**src/rtl/adder_pkg.sv**
```systemverilog
// -----------------------------------------------------------------------------
// adder_pkg
//   Shared definitions for the segmented multi-cycle adder/subtractor.
//   - state_t   : FSM state encoding (IDLE, RUN, DONE), 2 bits wide.
//   - idx_width : width of the segment-index register for a given segment
//                 count. Never returns less than 1 bit, so a single-segment
//                 build still has a legal vector.
// -----------------------------------------------------------------------------
package adder_pkg;

  typedef enum logic [1:0] {
    IDLE = 2'd0,
    RUN  = 2'd1,
    DONE = 2'd2
  } state_t;

  function automatic int idx_width(input int nseg);
    return (nseg <= 1) ? 1 : $clog2(nseg);
  endfunction

endpackage

```
**src/rtl/seg_adder.sv**
```systemverilog
// -----------------------------------------------------------------------------
// seg_adder
//   Combinational W-bit ripple-carry adder. Used as the per-cycle adder slice.
// Ports
//   a, b      in  W  addends
//   cin       in  1  carry into bit 0
//   s         out W  sum bits
//   cout      out 1  carry out of bit W-1
//   c_msb_in  out 1  carry into bit W-1 (for two's-complement overflow)
// -----------------------------------------------------------------------------
module seg_adder #(
  parameter int W = 4
) (
  input  logic [W-1:0] a,
  input  logic [W-1:0] b,
  input  logic         cin,
  output logic [W-1:0] s,
  output logic         cout,
  output logic         c_msb_in
);

  // c[i] is the carry into bit i; c[W] is the carry out of the slice.
  logic [W:0] c;

  assign c[0] = cin;

  for (genvar gi = 0; gi < W; gi++) begin : g_bit
    assign s[gi]   = a[gi] ^ b[gi] ^ c[gi];
    assign c[gi+1] = (a[gi] & b[gi]) | (a[gi] & c[gi]) | (b[gi] & c[gi]);
  end

  assign cout     = c[W];
  assign c_msb_in = c[W-1];

endmodule

```
**src/rtl/seq_segment_adder.sv**
```systemverilog
// -----------------------------------------------------------------------------
// seq_segment_adder
//   Multi-cycle adder/subtractor. Operands are captured on the accepting edge,
//   then processed SEG_W bits per clock through a single seg_adder slice, with
//   the inter-segment carry held in a register. The result is presented with a
//   valid/ready handshake and held until the consumer takes it.
// Parameters
//   WIDTH   operand/result width (must be a multiple of SEG_W)
//   SEG_W   bits processed per clock
//   SUB_EN  1: sub input honoured, 0: add-only
// Ports
//   clk        in   1      clock, rising edge
//   rst_n      in   1      synchronous active-low reset
//   in_valid   in   1      operand request
//   in_ready   out  1      high in IDLE (and never while rst_n is low)
//   a, b       in   WIDTH  operands
//   cin        in   1      carry-in, add mode only
//   sub        in   1      1: a - b, 0: a + b + cin
//   out_valid  out  1      result available (DONE)
//   out_ready  in   1      consumer accepts result
//   sum        out  WIDTH  result modulo 2**WIDTH
//   cout       out  1      carry out of MSB (subtract: 1 = no borrow)
//   ovf        out  1      two's-complement overflow
// -----------------------------------------------------------------------------
module seq_segment_adder
  import adder_pkg::*;
#(
  parameter int WIDTH  = 16,
  parameter int SEG_W  = 4,
  parameter int SUB_EN = 1
) (
  input  logic             clk,
  input  logic             rst_n,
  input  logic             in_valid,
  output logic             in_ready,
  input  logic [WIDTH-1:0] a,
  input  logic [WIDTH-1:0] b,
  input  logic             cin,
  input  logic             sub,
  output logic             out_valid,
  input  logic             out_ready,
  output logic [WIDTH-1:0] sum,
  output logic             cout,
  output logic             ovf
);

  localparam int NSEG  = WIDTH / SEG_W;
  localparam int IDX_W = idx_width(NSEG);
  localparam logic [IDX_W-1:0] LAST_IDX = IDX_W'(NSEG - 1);

  if ((SEG_W < 1) || (SEG_W > WIDTH) || ((WIDTH % SEG_W) != 0)) begin : g_param_check
    $error("seq_segment_adder: WIDTH must be a positive multiple of SEG_W");
  end

  // ---------------------------------------------------------------------------
  // Registers
  // ---------------------------------------------------------------------------
  state_t             state_q, state_d;
  logic [IDX_W-1:0]   idx_q, idx_d;
  logic [WIDTH-1:0]   a_q, a_d;
  logic [WIDTH-1:0]   b_q, b_d;       // already inverted for subtraction
  logic               carry_q, carry_d;
  logic [WIDTH-1:0]   sum_q, sum_d;
  logic               cout_q, cout_d;
  logic               ovf_q, ovf_d;

  // Subtraction is only honoured when the build enables it.
  logic sub_eff;
  assign sub_eff = (SUB_EN != 0) ? sub : 1'b0;

  // ---------------------------------------------------------------------------
  // Segment views of the latched operands
  // ---------------------------------------------------------------------------
  logic [SEG_W-1:0] a_seg [NSEG];
  logic [SEG_W-1:0] b_seg [NSEG];

  for (genvar gi = 0; gi < NSEG; gi++) begin : g_seg
    assign a_seg[gi] = a_q[gi*SEG_W +: SEG_W];
    assign b_seg[gi] = b_q[gi*SEG_W +: SEG_W];
  end

  // Select the active segment with an explicit compare per segment; this keeps
  // the mux well-defined even when IDX_W can encode more values than NSEG.
  logic [SEG_W-1:0] cur_a;
  logic [SEG_W-1:0] cur_b;

  always_comb begin
    cur_a = '0;
    cur_b = '0;
    for (int k = 0; k < NSEG; k++) begin
      if (idx_q == IDX_W'(k)) begin
        cur_a = a_seg[k];
        cur_b = b_seg[k];
      end
    end
  end

  // ---------------------------------------------------------------------------
  // Per-cycle adder slice
  // ---------------------------------------------------------------------------
  logic [SEG_W-1:0] seg_s;
  logic             seg_cout;
  logic             seg_c_msb_in;

  seg_adder #(
    .W (SEG_W)
  ) u_seg_adder (
    .a        (cur_a),
    .b        (cur_b),
    .cin      (carry_q),
    .s        (seg_s),
    .cout     (seg_cout),
    .c_msb_in (seg_c_msb_in)
  );

  // ---------------------------------------------------------------------------
  // Next-state / datapath logic
  // ---------------------------------------------------------------------------
  always_comb begin
    state_d = state_q;
    idx_d   = idx_q;
    a_d     = a_q;
    b_d     = b_q;
    carry_d = carry_q;
    sum_d   = sum_q;
    cout_d  = cout_q;
    ovf_d   = ovf_q;

    unique case (state_q)
      IDLE: begin
        if (in_valid) begin
          a_d     = a;
          // a - b is computed as a + ~b + 1; cin plays no part then.
          b_d     = sub_eff ? ~b : b;
          carry_d = sub_eff ? 1'b1 : cin;
          idx_d   = '0;
          state_d = RUN;
        end
      end

      RUN: begin
        for (int k = 0; k < NSEG; k++) begin
          if (idx_q == IDX_W'(k)) begin
            sum_d[k*SEG_W +: SEG_W] = seg_s;
          end
        end
        carry_d = seg_cout;
        idx_d   = idx_q + IDX_W'(1);
        if (idx_q == LAST_IDX) begin
          // The top segment's carries give the flags for the whole word.
          cout_d  = seg_cout;
          ovf_d   = seg_c_msb_in ^ seg_cout;
          idx_d   = '0;
          state_d = DONE;
        end
      end

      DONE: begin
        if (out_ready) begin
          state_d = IDLE;
        end
      end

      default: begin
        state_d = IDLE;
      end
    endcase
  end

  // ---------------------------------------------------------------------------
  // State register
  // ---------------------------------------------------------------------------
  always_ff @(posedge clk) begin
    if (!rst_n) begin
      state_q <= IDLE;
      idx_q   <= '0;
      a_q     <= '0;
      b_q     <= '0;
      carry_q <= 1'b0;
      sum_q   <= '0;
      cout_q  <= 1'b0;
      ovf_q   <= 1'b0;
    end else begin
      state_q <= state_d;
      idx_q   <= idx_d;
      a_q     <= a_d;
      b_q     <= b_d;
      carry_q <= carry_d;
      sum_q   <= sum_d;
      cout_q  <= cout_d;
      ovf_q   <= ovf_d;
    end
  end

  // ---------------------------------------------------------------------------
  // Outputs
  // ---------------------------------------------------------------------------
  // in_ready is gated by rst_n so no operand is offered while reset is held.
  assign in_ready  = rst_n && (state_q == IDLE);
  assign out_valid = (state_q == DONE);
  assign sum       = sum_q;
  assign cout      = cout_q;
  assign ovf       = ovf_q;

endmodule

```
**config.mk**
```make
export PLATFORM = asap7
export DESIGN_NAME = seq_segment_adder
export DESIGN_NICKNAME = d
export VERILOG_FILES = /design/src/rtl/adder_pkg.sv /design/src/rtl/seg_adder.sv /design/src/rtl/seq_segment_adder.sv
export SDC_FILE = /design/constraint.sdc
export NUM_CORES = 1
export LEC_CHECK = 0
export BUFFER_PORTS_ARGS = -buffer_cell BUFx2_ASAP7_75t_R
export CORE_MARGIN = 1
export CORE_UTILIZATION = 48
export CORNER = BC
export DETAILED_ROUTE_END_ITERATION = 16
export PLACE_DENSITY = 0.82
export SLEW_MARGIN = 5
export SYNTH_ARGS = -nofsm -noshare
export SYNTH_HDL_FRONTEND = slang
export SYNTH_SLANG_ARGS = --single-unit
```
**constraint.sdc**
```tcl
# times in ps, capacitances in fF
create_clock -name clk -period 330 [get_ports clk]
set_input_delay 0 -clock clk [delete_from_list [all_inputs] [get_ports clk]]
set_output_delay 0 -clock clk [all_outputs]
set_load 0.5 [all_outputs]
```
==> summary.txt, run 1 <==
Status -> finished clean
Syn Nets -> 348
Share of total power in sequential cells -> 50.8%
Row count -> 33
Final Cycle Share -> 97.7%
Fin. Hold Viols -> 0
TritonCTS clock tree -> built
Critical-path cell list -> BUFx2 > BUFx3 > NAND2x1 > OA211x2 > AO21x1 > FAx1 > INVx1 > FAx1 > NAND2x1 > OA211x2
Yosys warning total -> 1
CP Buf/Inv Count -> 3
M2 wire length -> 286 um
Share of cells above drive strength 1 -> 57.1%
Via density -> 6.18
Syn avg cell area -> 0.133 um^2
CTS buffer count -> 5
M4 wire length -> 83 um
Logic pwr share -> 26.7%
Die H -> 11.2 um
Worst skew pair latency -> 43 ps
Register bit total from synthesis -> 55
Sw Share -> 27.9%
Required time of the worst setup path -> 364 ps
Sequential area share after synthesis -> 39.5%
Worst stage delay on the critical path -> 86 ps
Final ANT Viol Nets -> 0
Final Skew -> 4.36 ps
Placed Area -> 44.9 um^2
Finished layout cell area -> 51.1 um^2
Actual slew at the worst max-slew pin -> 117 ps
DRT Pass-1 Iters -> 4
Final setup violating endpoints -> 0
Post-Syn Area -> 40.6 um^2
Place WS -> -10.3 ps
Post-synth ARST share -> 0%
Iteration-0 DRC count of the detailed router -> 102
WL per Instance -> 1.57 um
Peak Freq -> 3100 MHz
Routed length on M3 -> 382 um
Area Overhead vs Synth -> 25.8%
Die X -> 11.2 um
Setup ws final -> 7.50 ps
Ant diodes -> 0
Max VDD drop -> 2590 uV
Post-DP HPWL -> 523 um
Num ports -> 58
Worst hold slack -> 2.21 ps
Clock power share -> 22.5%
Setup tns final -> 0 ps
NetSw -> 0.156 mW
CP max FO -> 13
Slew Limit Fails -> 0
Area leader, netlist -> DFFHQNx1
Detailed-route via count -> 3,058
DIE AREA -> 125 um^2
Unique masters post-synth -> 25
Largest cells by area after synthesis -> DFFHQNx1 (40%), OA211x2 (17%), NAND2x1 (13%)
Largest net degree at the start of global routing -> 56
Crit path arrival time -> 357 ps
Worst setup path class -> flop to flop
CTS sink cnt -> 55
# fillers -> 385
Largest delay share family, worst path -> adder cells
Max cap viols -> 0
Crit start category -> flop
Total GRT Usage -> 7.84%
Slowest CP cell -> FAx1
First-pass GRT wire length -> 1300 um
Root buffer cell -> BUFx2
Mapped Cells -> 306
Fin crit period -> 322 ps
GPL Wtd Cong -> 0.527
Clock transition at path regs -> 34 ps
Initial Util -> 49.9%
Final Power -> 0.560 mW
Worst hold path type -> primary input to flop
Relative slew slack -> 63.5%
Lkg Pwr -> 33.7 nW
Ys flop type -> DFFHQNx1
Yosys top cell area share -> 39.5%
Final nets -> 470
Pint -> 0.404 mW
I/O Buffers -> 57
Core Area -> 81.3 um^2
Overflow after GRT -> 0
Total wire length -> 775 um
H-tree depth -> 2
Pwr/cell area -> 11,000 nW/um^2
Longest Clk Path Bufs -> 2
Number of global-route vias before repair -> 3,032
Post-route DRC -> 0
Setup crit end kind -> flop
power groups by stage:
stage	Combinational, mW	Sequential [mW]	Clock [mW]
after floorplan	0.108	0.292	0
after global placement	0.123	0.294	0
after detailed placement	0.125	0.294	0
after CTS	0.146	0.285	0.126
after global routing	0.156	0.286	0.133
final	0.149	0.285	0.126
logic make-up after synthesis:
group	count (synthesis)	synth area share, %
simple gates	82	17.9
fa+ha+maj	4	2.01
compound gates	81	22.6
xor+xnor	17	6.72
buf+inv	67	11.3
flops	55	39.5
cells in the mapped netlist (all sizes together) (3+ instances only):
| library cell | number |
|---|---|
| FA | 4 |
| AND4 | 3 |
| BUF | 25 |
| NAND2 | 58 |
| XOR2 | 16 |
| DFFHQN | 55 |
| OA211 | 59 |
| OR3 | 4 |
| INV | 42 |
| AND3 | 3 |
| OAI21 | 8 |
| OR2 | 8 |
| AO21 | 9 |
| NOR2 | 3 |
| OA21 | 4 |
per-stage QoR:
step / utilization [%] / instances
after floorplan: - / 306
after global routing: 62.8 / 495
after CTS: 62.3 / 491
after detailed placement: 55.2 / 414
after global placement: 55.2 / 414
final: 62.8 / 495
flip-flops by register name, summed over array words and instances, names as in the netlist:
signal and count:
idx_q 2, state_q 2, ovf 1, b_q 16, cout 1, sum 16, carry_q 1, a_q 16
worst paths after layout:
path	from	endpoint	slack, ps	depth (start not counted)
hold reg to reg	sum[12]	sum[12]	53	2
setup / recovery	idx_q[0]	sum[2]	8	10
hold / removal	cin	carry_q	2	4
setup reg to reg	idx_q[0]	sum[2]	8	10
cell usage in the layout, fill, tap and decap left out, drive strengths merged, types with 8 or more instances in the layout:
master and instances:
XOR2 16, AO21 9, INV 42, OR2 8, OA211 59, DFFHQN 55
NAND2 58, OAI21 8, BUF 148
metal layers:
metal,vias to the layer above,track usage [%],share of wire [%]
M6,0,0,0
M2,1609,16.2,37
M3,176,16.8,49
M5,0,1.89,3.0
M1,1242,-,-
M7,-,0,0
M4,31,3.02,11
timing repair:
action                                  in CTS  in global routing
resized for setup                            0                  1
endpoints found under the setup margin       4                  9
setup buffers                                1                  4
hold buffers                                68                  0
pin swaps                                    1                  1
hold endpoints to repair                    37                  0
worst min-delay path, stage by stage:
cell and delay [ps]:
BUFx2 11, OA22x2 16, OA21x2 16, OA21x2 16
final cells by class:
class	count	area [um^2]	area share, %
well taps	66	1.92	3.77
clock buffers	8	0.744	1.46
repair buffers	140	10.5	20.5
multi-input cells	184	20.0	39.1
inverters	42	1.91	3.74
flip-flops and latches	55	16.1	31.4
Power figures use the tool's default switching activity.
==> inputs of run 2 (changes only) <==
- SYNTH_HIERARCHICAL: unset -> 1
- SYNTH_MINIMUM_KEEP_SIZE: unset -> 0
==> run 2 against run 1 <==
Against the previous run: utilization is 0.94 points lower; via count down 3.0%; synthesized cell count grew 2.6%; clock skew shrank 0.056 ps; largest power group unchanged.
==> summary.txt, run 2 <==
Status -> finished clean
Post-DP HPWL -> 507 um (-3.1%)
Peak Freq -> 3160 MHz (+1.9%)
CP startpoint -> idx_q[1]
Final nets -> 468 (-0.43%)
Clock transition at path regs -> 35 ps (about the same)
Count leader, synth -> OA211x2
First-pass GRT wire length -> 1270 um (-2.2%)
Syn Nets -> 356 (+2.3%)
R2r startpoint -> idx_q[1]
TritonCTS clock tree -> built
Fin. Hold Viols -> 0 (unchanged)
Row count -> 33 (unchanged)
Post-synth ARST share -> 0% (unchanged)
Longest Clk Path Bufs -> 2 (unchanged)
Crit path arrival time -> 359 ps (+2 ps)
Final setup violating endpoints -> 0 (unchanged)
Register bit total from synthesis -> 55 (unchanged)
Cell count after placement -> 416 (+0.48%)
Share of cells above drive strength 1 -> 54.1% (-3.0 points)
Worst hold slack -> 2.00 ps (-0.209 ps)
Most frequent cells in the layout -> BUFx2 (133), OA211x2 (61), NAND2x1 (59)
Detailed-route via count -> 2,967 (-3.0%)
Postcts setup bufs -> 0 (-1)
Worst hold path type -> primary input to flop
Syn avg cell area -> 0.130 um^2 (-1.7%)
Required time of the worst setup path -> 372 ps (+8 ps)
Worst stage delay on the critical path -> 70 ps (-17 ps)
Ant diodes -> 0 (unchanged)
CTS buffer count -> 5 (unchanged)
Iteration-0 DRC count of the detailed router -> 118 (+16%)
Die X -> 11.2 um (+0.35%)
CTS sink cnt -> 55 (unchanged)
Max cap viols -> 0 (unchanged)
Final core occ -> 61.9% (-0.94 points)
Largest net degree at the start of global routing -> 56 (unchanged)
Sequential area share after synthesis -> 39.2% (-0.34 points)
Max VDD drop -> 3200 uV (+24%)
Critical-path cell list -> BUFx6f > NAND2x1 > OA211x2 > AO21x1 > INVx3 > FAx1 > INVx3 > FAx1 > FAx1 > INVx3 > OR3x1 > AO21x1 > OA211x2
RSZ-0062 raised after global routing -> false
Actual slew at the worst max-slew pin -> 114 ps (-2.68 ps)
Via density -> 6.02 (-2.6%)
WL per Instance -> 1.50 um (-4.4%)
CP max FO -> 18 (+5)
Initial Util -> 50.0% (+0.13 points)
H-tree depth -> 2 (unchanged)
Final Power -> 0.560 mW (about the same)
Number of global-route vias before repair -> 2,934 (-3.2%)
Ys flop type -> DFFHQNx1
Final ANT Viol Nets -> 0 (unchanged)
Post-route DRC -> 0 (unchanged)
Slowest CP cell -> DFFHQNx1
Resized cells post-CTS -> 0 (unchanged)
Die H -> 11.2 um (+0.35%)
Post-Syn Area -> 40.9 um^2 (+0.86%)
Root buffer cell -> BUFx2
Worst setup path class -> flop to flop
Total GRT Usage -> 7.62% (-0.22 points)
Pwr/cell area -> 11,100 nW/um^2 (+0.99%)
Yosys warning total -> 33 (+32)
Commonest non-fill, non-tap cell in the layout -> BUFx2
Worst hold path startpoint -> b[14]
Num ports -> 58 (unchanged)
Core Area -> 81.8 um^2 (+0.59%)
Worst skew pair latency -> 43 ps (about the same)
Total wire length -> 738 um (-4.8%)
Final Cycle Share -> 95.9% (-1.8 points)
Overflow after GRT -> 0 (unchanged)
Slew Limit Fails -> 0 (unchanged)
Relative slew slack -> 64.4% (+0.84 points)
DRT Pass-1 Iters -> 4 (unchanged)
Fin cells -> 493 (-0.40%)
Unique masters post-synth -> 22 (-12%)
I/O Buffers -> 57 (unchanged)
Mapped Cells -> 314 (+2.6%)
Setup crit end kind -> flop
Final Skew -> 4.31 ps (-0.0564 ps)
Area Overhead vs Synth -> 23.6%
Commonest cells post-synth -> OA211x2 (61), NAND2x1 (59), DFFHQNx1 (55)
GPL Wtd Cong -> 0.554 (+5.2%)
Crit start category -> flop
Area leader, netlist -> DFFHQNx1
Largest cells by area after synthesis -> DFFHQNx1 (39%), OA211x2 (17%), NAND2x1 (13%)
Lkg Pwr -> 32.2 nW (-4.4%)
Cts hold-fix bufs -> 68 (unchanged)
Setup tns final -> 0 ps (unchanged)
DIE AREA -> 126 um^2 (+0.70%)
Yosys top cell area share -> 39.2% (-0.34 points)
Fin crit period -> 317 ps (-5.87 ps)
==> run 2: power breakdown <==
group / internal [mW] / switching, mW
Combinational: 0.0820 / 0.0649
Sequential: 0.273 / 0.0150
Clock: 0.0491 / 0.0767
==> run 2: worst paths after layout <==
check	endpoint	slack, ps	cells after the start
worst min-delay path	b_q[14]	2	4
worst max register to register	carry_q	13	13
worst min register to register	carry_q	58	2
worst max-delay path	carry_q	13	13
==> run 2: critical path, delay by kind of cell, from the launching register on <==
family                   cells  cell delay [ps]
AO/OA/AOI/OAI                4               85
adder cells (fa/ha/maj)      3               71
buffers and inverters        4               56
flip-flops                   1               70
AND/OR/NAND/NOR              2               30
==> run 2: logic make-up (layout without fill, tap and decap cells) <==
logic type	count (synthesis)	after routing	share of synthesized area, %
buffers and inverters	74	187	12.5
DFF	55	55	39.2
and+or+nand+nor	81	81	17.4
adders and majority gates	4	4	2.00
AOI/OAI and AO/OA	83	83	22.2
xor gates and xnor gates	17	17	6.66
==> run 2: per-stage QoR <==
step,instance area (um^2),setup slack [ps]
floorplan,40.9,7.36
global placement,44.8,23.1
detailed placement,44.8,15.9
CTS,50.5,16.9
global route,50.6,2.61
finish,50.6,13.4
==> run 2: area by class of cell <==
class | count | area, um^2
Fill cell | 426 | 31.2
Multi-Input combinational cell | 185 | 19.8
Clock buffer | 8 | 0.744
Sequential cell | 55 | 16.0
Tap cell | 66 | 1.92
Timing Repair Buffer | 131 | 9.74
Inverter | 48 | 2.38
==> run 2: layer usage <==
layer / GRT usage (%) / wire length [um]
M7: 0 / 0
M6: 0 / 0
M5: 2.41 / 29
M4: 2.74 / 69
M3: 15.1 / 367
M2: 16.9 / 272
==> inputs of run 3 (changes only) <==
- BUFFER_PORTS_ARGS: -buffer_cell BUFx2_ASAP7_75t_R -> unset
- DONT_BUFFER_PORTS: unset -> 1
- MAX_ROUTING_LAYER: unset -> M5
- PLACE_DENSITY: 0.82 -> 0.76
- RECOVER_POWER: unset -> 25
==> run 3 against run 2 <==
Against the previous run: global-route usage increased by 2.0 points; non-clock buffer count decreased by 4; final cell count decreased by 0.81%; clock power increased by 54%; fmax increased by 0.74%; combinational power increased by 4%.
==> summary.txt, run 3 (synthesized netlist as in run 2, its figures left out) <==
Total wire length -> 739 um (+0.14%)
Total GRT Usage -> 9.59% (+2.0 points)
Fin crit period -> 314 ps (-2.33 ps)
Slowest CP cell -> DFFHQNx1
Worst skew pair latency -> 45 ps (about the same)
Crit start category -> flop
Longest Clk Path Bufs -> 2 (unchanged)
Max cap viols -> 0 (unchanged)
Clock transition at path regs -> 38 ps (+3 ps)
Via density -> 6.06 (+0.68%)
Share of cells above drive strength 1 -> 53.7% (-0.43 points)
Post-DP HPWL -> 464 um (-8.5%)
TritonCTS clock tree -> built
Required time of the worst setup path -> 374 ps (+2 ps)
Die H -> 11.2 um (unchanged)
Most frequent cells in the layout -> BUFx2 (126), OA211x2 (61), NAND2x1 (59)
Largest net degree at the start of global routing -> 55 (-1.8%)
Commonest non-fill, non-tap cell in the layout -> BUFx2
Post-route DRC -> 0 (unchanged)
Area Overhead vs Synth -> 24.6%
First-pass GRT wire length -> 1220 um (-3.4%)
Status -> finished clean
Final ANT Viol Nets -> 0 (unchanged)
Fin. Hold Viols -> 0 (unchanged)
Row count -> 33 (unchanged)
Lkg Pwr -> 32.7 nW (+1.4%)
Die X -> 11.2 um (unchanged)
Relative slew slack -> 64.8% (+0.47 points)
Root buffer cell -> BUFx2
Largest delay share family, worst path -> adder cells
Iteration-0 DRC count of the detailed router -> 131 (+11%)
Pwr/cell area -> 12,500 nW/um^2 (+12%)
Postcts setup bufs -> 0 (unchanged)
Initial Util -> 50.0% (unchanged)
Critical-path cell list -> BUFx6f > AO21x1 > AO21x1 > FAx1 > FAx1 > INVx3 > FAx1 > FAx1 > INVx3 > OR3x1 > AO21x1 > OA211x2
Peak Freq -> 3180 MHz (+0.74%)
Ant diodes -> 0 (unchanged)
Cts hold-fix bufs -> 102 (+50%)
CTS sink cnt -> 55 (unchanged)
Worst stage delay on the critical path -> 70 ps (about the same)
Final Cycle Share -> 95.2% (-0.71 points)
Detailed-route via count -> 2,963 (-0.13%)
Resized cells post-CTS -> 0 (unchanged)
Crit path arrival time -> 358 ps (about the same)
Setup ws final -> 15.7 ps (+2.33 ps)
CTS buffer count -> 5 (unchanged)
Final Skew -> 4.91 ps (+0.602 ps)
Overflow after GRT -> 0 (unchanged)
WL per Instance -> 1.51 um (+0.95%)
Actual slew at the worst max-slew pin -> 113 ps (-1.51 ps)
Crit-path most repeated cell -> FAx1
Final setup violating endpoints -> 0 (unchanged)
RSZ-0062 raised after global routing -> false
Worst setup path class -> flop to flop
GPL Wtd Cong -> 0.548 (-1.0%)
Core Area -> 81.8 um^2 (unchanged)
Final nets -> 464 (-0.85%)
Num ports -> 58 (unchanged)
DIE AREA -> 126 um^2 (unchanged)
Max VDD drop -> 3420 uV (+7.1%)
H-tree depth -> 2 (unchanged)
Setup crit end kind -> flop
Number of global-route vias before repair -> 2,861 (-2.5%)
Setup tns final -> 0 ps (unchanged)
CP max FO -> 13 (-5)
CP Buf/Inv Count -> 3 (-1)
Place WS -> 15.3 ps (-0.557 ps)
I/O Buffers -> 0 (-100%)
Worst hold path type -> primary input to flop
DRT Pass-1 Iters -> 4 (unchanged)
Slew Limit Fails -> 0 (unchanged)
[run 3: cell count changes in the layout (fill, tap and decap cells not counted), sizes merged]
cell | before | now
INV | 48 | 49
BUF | 139 | 134
[run 3: worst register-to-register path, stage delays in order, from the launching register on]
cell	delay (ps)
DFFHQNx1	70
BUFx6f	31
AO21x1	17
AO21x1	18
FAx1	22
FAx1	25
INVx3	10
FAx1	22
FAx1	30
INVx3	10
OR3x1	22
AO21x1	15
OA211x2	24
[run 3: per-layer routing]
metal | GRT usage, % | wire [um] | vias to the layer above | part of all wire, %
M1 | - | - | 1232 | -
M2 | 15.6 | 281 | 1577 | 38
M3 | 15.8 | 380 | 123 | 51
M4 | 2.36 | 50 | 31 | 6.8
M5 | 1.88 | 27 | 0 | 3.7
M6 | - | 0 | 0 | 0
M7 | - | 0 | - | 0
[run 3: final timing paths]
kind                 start      end  slack [ps]  cells past startpoint
hold / removal         sub   b_q[2]           3                      4
setup / recovery  idx_q[1]  carry_q          16                     12
hold reg to reg    carry_q  carry_q          58                      2
setup reg to reg  idx_q[1]  carry_q          16                     12
[run 3: where the power goes]
group | internal, mW | leakage [nW] | switching, mW
registers | 0.273 | 8.91 | 0.0148
clock network | 0.106 | 1.23 | 0.0886
logic | 0.0874 | 22.5 | 0.0654
total | 0.466 | 32.7 | 0.169
[run 3: final cells by class]
type | instances | area (um^2)
clock inverter | 1 | 0.117
multi-input combinational | 185 | 19.8
sequential | 55 | 16.0
clock buffer | 7 | 1.24
timing repair buffer | 127 | 9.52
tap | 66 | 1.92
fill | 391 | 30.8
inverter | 48 | 2.38
[run 3: stage by stage]
stage	utilization, %	cell area [um^2]	hold slack (ps)	power (mW)	std cells
after floorplan	-	40.9	7.75	0.407	314
after global placement	49.9	40.8	3.58	0.405	360
after detailed placement	49.9	40.8	5.45	0.405	360
after CTS	60.6	49.6	-15.2	0.629	470
after global routing	62.3	51.0	0.858	0.650	489
final	62.3	51.0	3.12	0.635	489
